`config.mk`:
```
export PLATFORM = asap7
export DESIGN_NAME = top_multiplier
export DESIGN_NICKNAME = d
export VERILOG_FILES = /design/src/rtl/top_multiplier.sv
export SDC_FILE = /design/constraint.sdc
export NUM_CORES = 1
export LEC_CHECK = 0
export BUFFER_PORTS_ARGS = -buffer_cell BUFx2_ASAP7_75t_R
export CAP_MARGIN = 20
export CORE_ASPECT_RATIO = 1.5
export CORE_MARGIN = 0.75
export CORE_UTILIZATION = 45
export CORNER = BC
export CTS_CLUSTER_DIAMETER = 15
export DETAILED_ROUTE_END_ITERATION = 8
export PLACE_DENSITY = 0.69
export SETUP_SLACK_MARGIN = 50.0
export SLEW_MARGIN = 20
export SYNTH_ARGS = -nofsm -noshare
export SYNTH_HDL_FRONTEND = slang
export SYNTH_SLANG_ARGS = --single-unit
```
`constraint.sdc`:
```
# times in ps, capacitances in fF
create_clock -name clk -period 270 [get_ports clk]
set_clock_uncertainty 5 [all_clocks]
set_input_delay 54 -clock clk [delete_from_list [all_inputs] [get_ports clk]]
set_output_delay 54 -clock clk [all_outputs]
set_load 2 [all_outputs]
```
`src/rtl/top_multiplier.sv`:
```
// Sequential shift-add unsigned 8x8 multiplier with a three-state FSM.
// Launch at edge N (start in IDLE) -> final product on pp after edge N+8.
// No handshake: start is a level request, held start in DONE does not retrigger.
module top_multiplier (
  input  logic        clk,
  input  logic        reset,
  input  logic        start,
  input  logic [7:0]  in_A,
  input  logic [7:0]  in_B,
  output logic [15:0] pp
);

  typedef enum logic [1:0] {
    IDLE = 2'b00,
    RUN  = 2'b01,
    DONE = 2'b10
  } state_t;

  state_t      state;
  state_t      state_nxt;
  logic [15:0] A_r;
  logic [7:0]  B_r;
  logic [3:0]  cnt;

  // State register; reset overrides any transition, aborting a multiply in flight.
  always_ff @(posedge clk) begin
    if (reset) begin
      state <= IDLE;
    end else begin
      state <= state_nxt;
    end
  end

  // Next-state logic: fixed 8-cycle RUN, DONE waits for start to drop.
  always_comb begin
    state_nxt = state;
    case (state)
      IDLE:    if (start) state_nxt = RUN;
      RUN:     if (cnt == 4'd7) state_nxt = DONE;
      DONE:    if (!start) state_nxt = IDLE;
      default: state_nxt = IDLE;
    endcase
  end

  // Datapath: operands captured at launch, one shift-add step per RUN cycle.
  always_ff @(posedge clk) begin
    if (reset) begin
      A_r <= 16'h0000;
      B_r <= 8'h00;
      cnt <= 4'd0;
      pp  <= 16'h0000;
    end else begin
      case (state)
        IDLE: begin
          if (start) begin
            A_r <= {8'h00, in_A};
            B_r <= in_B;
            cnt <= 4'd0;
            pp  <= 16'h0000;
          end
        end
        RUN: begin
          // Max product is 0xFE01, so the 16-bit sum cannot wrap.
          if (B_r[0]) pp <= pp + A_r;
          A_r <= A_r << 1;
          B_r <= B_r >> 1;
          cnt <= cnt + 4'd1;
        end
        default: begin
          // DONE (and any illegal code) holds every register.
        end
      endcase
    end
  end

endmodule

```
==> results.py, run 1 <==
metrics = {
    "routing": {
        "detail-route-antenna-nets": 0,
        "dr_wl_m4_um": 43,
        "drcViolationCount": 0,
        "routed_via_density": 6.576,
        "m3_length_um": 504,
        "via_count": 3222,
        "wl_um": 886,
        "wl_per_cell_um": 1.808,
        "drtIter0Drc": 103,
        "m2_length_um": 321,
        "first_pass_iters": 2,
    },
    "floorplan": {
        "die_area_sq_um": 134.5,
        "fp.dieH_um": 13.83,
        "die_w_um": 9.722,
        "ios": 35,
        "start_util": 0.4576,
        "num_rows": 45,
        "core_sq_um": 99.73,
    },
    "placement": {
        "dpl.hpwl_um": 658.7,
        "gp_routability_congestion": 0.5967,
        "portBuffers": 34,
    },
    "global_routing": {
        "grt_use_total": 0.08339,
        "grt_max_degree": 29,
        "grt_pass1_vias": 3136,
        "grt_pass1_wl_um": 1456,
        "globalRouteOverflowTotal": 0,
    },
    "worst_setup_path": {
        "startpoint_type": "register",
        "cp-end-kind": "register",
        "crit_family": "compound AO/OA/AOI/OAI gates",
        "crit_type": "register to register",
        "arrival_ps": 265,
        "worstPathBufferInverterCount": 1,
        "startpoint": "A_r[1]",
        "path_common_cell": "OA211x2",
        "required_ps": 301,
        "critPathSlowestCell": "DFFHQNx1",
        "path_cells": "BUFx3 > OA222x2 > OR3x1 > OA211x2 > OA22x2 > OA211x2 > XOR2x2 > AO32x1",
        "cp_max_fo": 4,
        "r2r-start": "A_r[1]",
        "cp_slowest_stage_delay_ps": 46,
    },
    "clock_tree": {
        "cts_tree": "built",
        "path_clk_slew_ps": 22,
        "clk_latency_ps": 44,
        "htree_levels": 2,
        "postCtsHoldBufs": 0,
        "cts.sinks": 46,
        "cts-root-buf": "BUFx4",
        "numCtsBuffers": 5,
        "clock_path_buffers": 2,
    },
    "yosys": {
        "syn_avg_cell_area_sq_um": 0.1330,
        "ys_seq_area_frac": 0.2939,
        "synth.cell_area_sq_um": 45.64,
        "async_flop_share": 0,
        "synth_cell_types": 37,
        "yosys_warnings": 1,
        "synth.net_count": 363,
        "synthFlopType": "DFFHQNx1",
        "yosys_register_bits": 46,
        "netlist_instances": 343,
    },
    "layout": {
        "seqCellArea_sq_um": 13.49,
        "most-common-layout-cells": "BUFx3 (43), DFFHQNx1 (41), BUFx2 (34)",
        "layout_commonest_cell": "BUFx3",
        "diodes": 0,
        "nFillCells": 534,
        "drive_gt1_frac": 0.4975,
        "multi_input_area_sq_um": 28.65,
        "syn2layout_area_growth_pct": 16.26,
        "final_nets": 419,
    },
    "timing": {
        "fin_setup_tns_ps": 0,
        "rsz0062_at_grt": "true",
        "finalHoldViolCount": 0,
        "period_share": 0.8672,
        "maxSlewViolCount": 0,
        "worst_pin_slew_ps": 109.1,
        "max_freq_mhz": 4271,
        "min_period_ps": 234.2,
        "finalSetupViolations": 0,
        "relSlewSlack": 0.6590,
    },
    "power": {
        "p_comb_frac": 0.194,
        "power_mw": 0.5396,
        "internal-power_mw": 0.3834,
        "leakage_nw": 35.62,
        "p_sw_frac": 0.2894,
        "powerDensity_nw_per_um2": 10170,
        "p_switching_mw": 0.1562,
        "ir_drop_mv": 3.314,
        "clkPwrFrac": 0.292,
        "pwr-share-seq": 0.514,
    },
    "hold_path": {
        "min_from": "reset",
        "hold_path.class": "input port to register",
    },
    "flow_run": {
        "max-cap-violations": 0,
    },
    "outcome": {
        "status": "finished, final reports clean",
    },
}
[power by group through the flow]
| stage | Clock, mW | Combinational [mW] | Sequential [mW] |
|---|---|---|---|
| after global routing | 0.165 | 0.110 | 0.278 |
| after detailed placement | 0 | 0.0973 | 0.288 |
| after global placement | 0 | 0.0965 | 0.288 |
| after floorplan | 0 | 0.0819 | 0.287 |
| after CTS | 0.160 | 0.105 | 0.277 |
| final | 0.157 | 0.105 | 0.277 |
[layout make-up]
cell class,count,area share
Tap cell,90,0.04946
Inverter,27,0.02281
Clock buffer,7,0.01401
Timing Repair Buffer,77,0.1176
Multi-Input combinational cell,242,0.5400
Sequential cell,46,0.2542
Clock inverter,1,0.001924
[synthesized netlist by cell type, types with 2 or more instances]
cell type,number,share of area
XNOR2x2,13,0.046
AOI211x1,13,0.050
DFFHQNx1,46,0.29
OA211x2,23,0.059
AND2x2,23,0.044
AO21x1,9,0.017
AOI21x1,8,0.020
NAND2x1,25,0.048
NOR3x1,3,0.011
OR4x1,9,0.020
AO32x1,3,0.0077
INVx1,27,0.026
OR2x2,9,0.017
AO22x1,3,0.0086
XNOR2x1,7,0.027
AO221x1,2,0.0064
OAI22x1,14,0.045
XOR2x2,11,0.039
BUFx2,14,0.022
NOR2x1,14,0.027
OA21x2,9,0.020
MAJx2,6,0.017
BUFx6f,3,0.0096
BUFx3,10,0.019
OR3x1,13,0.025
OA22x2,8,0.026
AND3x1,8,0.015
[state kept, by name, indices dropped and copies added (netlist names)]
signal and count:
state 2, A_r 16, B_r 8, cnt 4
pp 16
[logic make-up (layout without fill, tap and decap cells)]
logic type,count (synthesis),after routing,share of synthesized area
AO/OA/AOI/OAI,98,98,0.2818
XOR/XNOR,31,31,0.1112
adder cells (fa/ha/maj),7,7,0.02173
buffers and inverters,55,112,0.07955
flip-flops,46,46,0.2939
AND/OR/NAND/NOR,106,106,0.2118
[metrics by stage]
step | setup slack (ps) | util | std cells | cell area (sq um) | hold WS [ps]
finish | 35.85 | 0.5320 | 490 | 53.06 | 22.89
global route | 30.96 | 0.5320 | 490 | 53.06 | 23.14
CTS | 31.26 | 0.5303 | 488 | 52.88 | 23.23
detailed placement | 17.01 | 0.5038 | 461 | 50.24 | 30.60
global placement | 19.64 | 0.5038 | 461 | 50.24 | 30.33
floorplan | 23.27 | - | 343 | 45.66 | 29.45
[what timing repair did]
action,4_1_cts,5_1_grt
setup endpoints to repair,9,10
resized for setup,6,0
pin swaps,11,8
setup buffers,19,2
cloned,0,0
[worst register-to-register path, delay by kind of cell, from the launching register on]
kind	cells	stage delay [ps]
xor+xnor	1	23
flops	1	46
simple gates	1	23
compound gates	5	110
buf+inv	1	18
[metal layers]
layer / vias up / share of wire / global-route usage
M1: 1303 / - / -
M5: 0 / 0.018 / 0.01967
M4: 21 / 0.049 / 0.01988
M7: - / 0 / 0
M2: 1773 / 0.36 / 0.1602
M6: 0 / 0 / 0
M3: 125 / 0.57 / 0.1972
[final timing paths]
| kind | to | slack, ps | cells past startpoint |
|---|---|---|---|
| hold reg to reg | pp[15] | 31 | 1 |
| hold / removal | cnt[1] | 23 | 2 |
| setup reg to reg | pp[13] | 36 | 8 |
| setup / recovery | pp[13] | 36 | 8 |
No activity file was read; power rests on OpenSTA's default activity.
==> run 2: changes to the inputs <==
--- a/config.mk
+++ b/config.mk
@@ -5,6 +5,7 @@
 export SDC_FILE = /design/constraint.sdc
 export NUM_CORES = 1
 export LEC_CHECK = 0
+export ABC_AREA = 1
 export BUFFER_PORTS_ARGS = -buffer_cell BUFx2_ASAP7_75t_R
 export CAP_MARGIN = 20
 export CORE_ASPECT_RATIO = 1.5
==> results.py, run 2 <==
metrics = {
    "routing": {
        "dr_wl_m4_um": 40,
        "drcViolationCount": 0,
        "via_count": 3481,
        "detail-route-antenna-nets": 0,
        "first_pass_iters": 4,
        "routed_via_density": 6.139,
        "wl_per_cell_um": 1.631,
        "m2_length_um": 326,
        "m3_length_um": 534,
        "drtIter0Drc": 52,
        "wl_um": 925,
    },
    "global_routing": {
        "grt_pass1_wl_um": 1531,
        "grt_pass1_vias": 3402,
        "grt_use_total": 0.08139,
        "grt_max_degree": 37,
        "globalRouteOverflowTotal": 0,
    },
    "power": {
        "clkPwrFrac": 0.295,
        "internal-power_mw": 0.3857,
        "pwr-share-seq": 0.518,
        "ir_drop_mv": 3.194,
        "p_switching_mw": 0.1515,
        "p_comb_frac": 0.187,
        "powerDensity_nw_per_um2": 9484,
        "p_sw_frac": 0.2820,
        "leakage_nw": 35.67,
    },
    "timing": {
        "max_freq_mhz": 4692,
        "relSlewSlack": 0.7074,
        "finalHoldViolCount": 0,
        "period_share": 0.7893,
        "min_period_ps": 213.1,
        "finalSetupViolations": 0,
        "worst_slack_ps": 56.89,
        "worst_pin_slew_ps": 93.63,
        "rsz0062_at_grt": "false",
        "fin_setup_tns_ps": 0,
        "maxSlewViolCount": 0,
    },
    "clock_tree": {
        "path_clk_slew_ps": 21,
        "clk_latency_ps": 43,
        "htree_levels": 2,
        "cts-root-buf": "BUFx4",
        "cts.sinks": 46,
        "postCtsHoldBufs": 0,
        "numCtsBuffers": 5,
        "clock_path_buffers": 2,
        "cts_tree": "built",
    },
    "worst_setup_path": {
        "required_ps": 297,
        "cp-end-kind": "register",
        "reg2reg_slack_ps": 57,
        "critPathSlowestCell": "DFFHQNx1",
        "worstPathBufferInverterCount": 1,
        "r2r-start": "A_r[5]",
        "path_cells": "INVx1 > NAND2x1 > AOI21x1 > AOI21x1 > OAI21x1 > AND2x2 > OAI21x1 > NAND2x1 > AOI21x1",
        "startpoint_type": "register",
        "r2r_end": "pp[11]",
        "path_common_cell": "AOI21x1",
        "crit_type": "register to register",
        "cp_slowest_stage_delay_ps": 55,
        "crit_family": "compound AO/OA/AOI/OAI gates",
        "rr_worst_depth": 9,
        "cp_max_fo": 5,
        "arrival_ps": 240,
    },
    "layout": {
        "final_nets": 492,
        "reg.largest.list": "A_r (16), pp (16), B_r (8)",
        "fin_util": 0.5166,
        "drive_gt1_frac": 0.3594,
        "design_area_sq_um": 56.64,
        "most-common-layout-cells": "INVx1 (61), NAND2x1 (47), DFFHQNx1 (44)",
        "diodes": 0,
        "layout_commonest_cell": "INVx1",
        "syn2layout_area_growth_pct": 11.83,
    },
    "outcome": {
        "status": "finished, final reports clean",
    },
    "yosys": {
        "synth.net_count": 455,
        "synth_top_area_share": 0.2648,
        "syn_avg_cell_area_sq_um": 0.1164,
        "yosys_register_bits": 46,
        "synth_cell_types": 27,
        "async_flop_share": 0,
        "synth_most_common_cell": "INVx1",
        "synth.cell_area_sq_um": 50.65,
        "yosys.area.top_type": "DFFHQNx1",
        "synth_common_cells": "INVx1 (63), NAND2x1 (47), DFFHQNx1 (46)",
        "synth_area_leaders": "DFFHQNx1 (26%), AOI21x1 (8.5%), NAND2x1 (8.1%)",
        "synthFlopType": "DFFHQNx1",
        "yosys_warnings": 1,
        "netlist_instances": 435,
        "ys_seq_area_frac": 0.2648,
    },
    "hold_path": {
        "min_from": "in_B[6]",
        "hold_end": "B_r[6]",
        "hold_path.class": "input port to register",
        "hold_path_depth": 3,
    },
    "flow_run": {
        "max-cap-violations": 0,
    },
    "floorplan": {
        "core_sq_um": 109.6,
        "fp.dieH_um": 14.49,
        "die_w_um": 10.16,
        "ios": 35,
        "num_rows": 47,
        "start_util": 0.4620,
        "die_area_sq_um": 147.3,
    },
    "placement": {
        "portBuffers": 34,
        "dpl.hpwl_um": 754.7,
        "gp_routability_congestion": 0.5543,
        "dpl_cell_area_sq_um": 55.16,
        "pre_cts_ws_ps": 37.51,
    },
}
## run 2: cell count changes after synthesis, sizes merged, moves of 12 or more
| cell | previous run | this run |
|---|---|---|
| OA21 | 9 | 34 |
| NAND2 | 25 | 49 |
| OA211 | 23 | 3 |
| NOR2 | 14 | 36 |
| AOI21 | 8 | 37 |
| AOI211 | 13 | 1 |
| OAI21 | 1 | 24 |
| OR3 | 13 | 0 |
| INV | 27 | 70 |
## run 2: how the worst max path moves through the flow
stage	start	endpoint	slack [ps]	cells past startpoint
finish	A_r[5]	pp[11]	57	9
global route	A_r[0]	pp[14]	49	10
CTS	A_r[0]	pp[14]	51	10
detailed placement	A_r[1]	pp[14]	38	11
global placement	A_r[1]	pp[14]	41	11
floorplan	A_r[1]	pp[14]	51	11
## run 2: layout make-up
type | instances | area (sq um)
Multi-Input combinational cell | 302 | 32.76
Clock buffer | 8 | 0.8602
Sequential cell | 46 | 13.44
Fill cell | 628 | 53.00
Inverter | 70 | 3.222
Tap cell | 94 | 2.741
Timing Repair Buffer | 47 | 3.616
## run 2: tightest hold or removal path, stage by stage
cell and delay [ps]:
BUFx2 10, AND3x1 10, OA21x2 15
## run 2: timing repair
action                     CTS  global route
setup endpoints to repair    4             4
gates resized for setup      2             2
setup buffers                2             4
gates cloned                 0             0
pin swaps                    1             2
## run 2: through the flow
step	hold slack [ps]	total power [mW]	std cells
after CTS	28.23	0.5383	563
after global placement	42.22	0.3876	553
after detailed placement	43.07	0.3880	553
final	28.54	0.5372	567
after floorplan	41.06	0.3743	435
after global routing	27.68	0.5512	567
## run 2: cells by family after synthesis
| group | synth area share |
|---|---|
| xor gates and xnor gates | 0.09557 |
| buffers and inverters | 0.08952 |
| DFF | 0.2648 |
| and+or+nand+nor | 0.2513 |
| adders and majority gates | 0.004030 |
| AOI/OAI and AO/OA | 0.2948 |
## run 2: power groups by stage
stage / registers (mW) / logic, mW / clock network (mW)
after floorplan: 0.286 / 0.0884 / 0
after global placement: 0.288 / 0.0997 / 0
after detailed placement: 0.288 / 0.0998 / 0
after CTS: 0.278 / 0.100 / 0.160
after global routing: 0.279 / 0.105 / 0.167
final: 0.278 / 0.101 / 0.158
## run 2: per-layer routing
metal | part of all wire | global-route usage
M2 | 0.35 | 0.1635
M3 | 0.58 | 0.1895
M4 | 0.043 | 0.01418
M5 | 0.026 | 0.02077
M6 | 0 | 0
M7 | 0 | 0
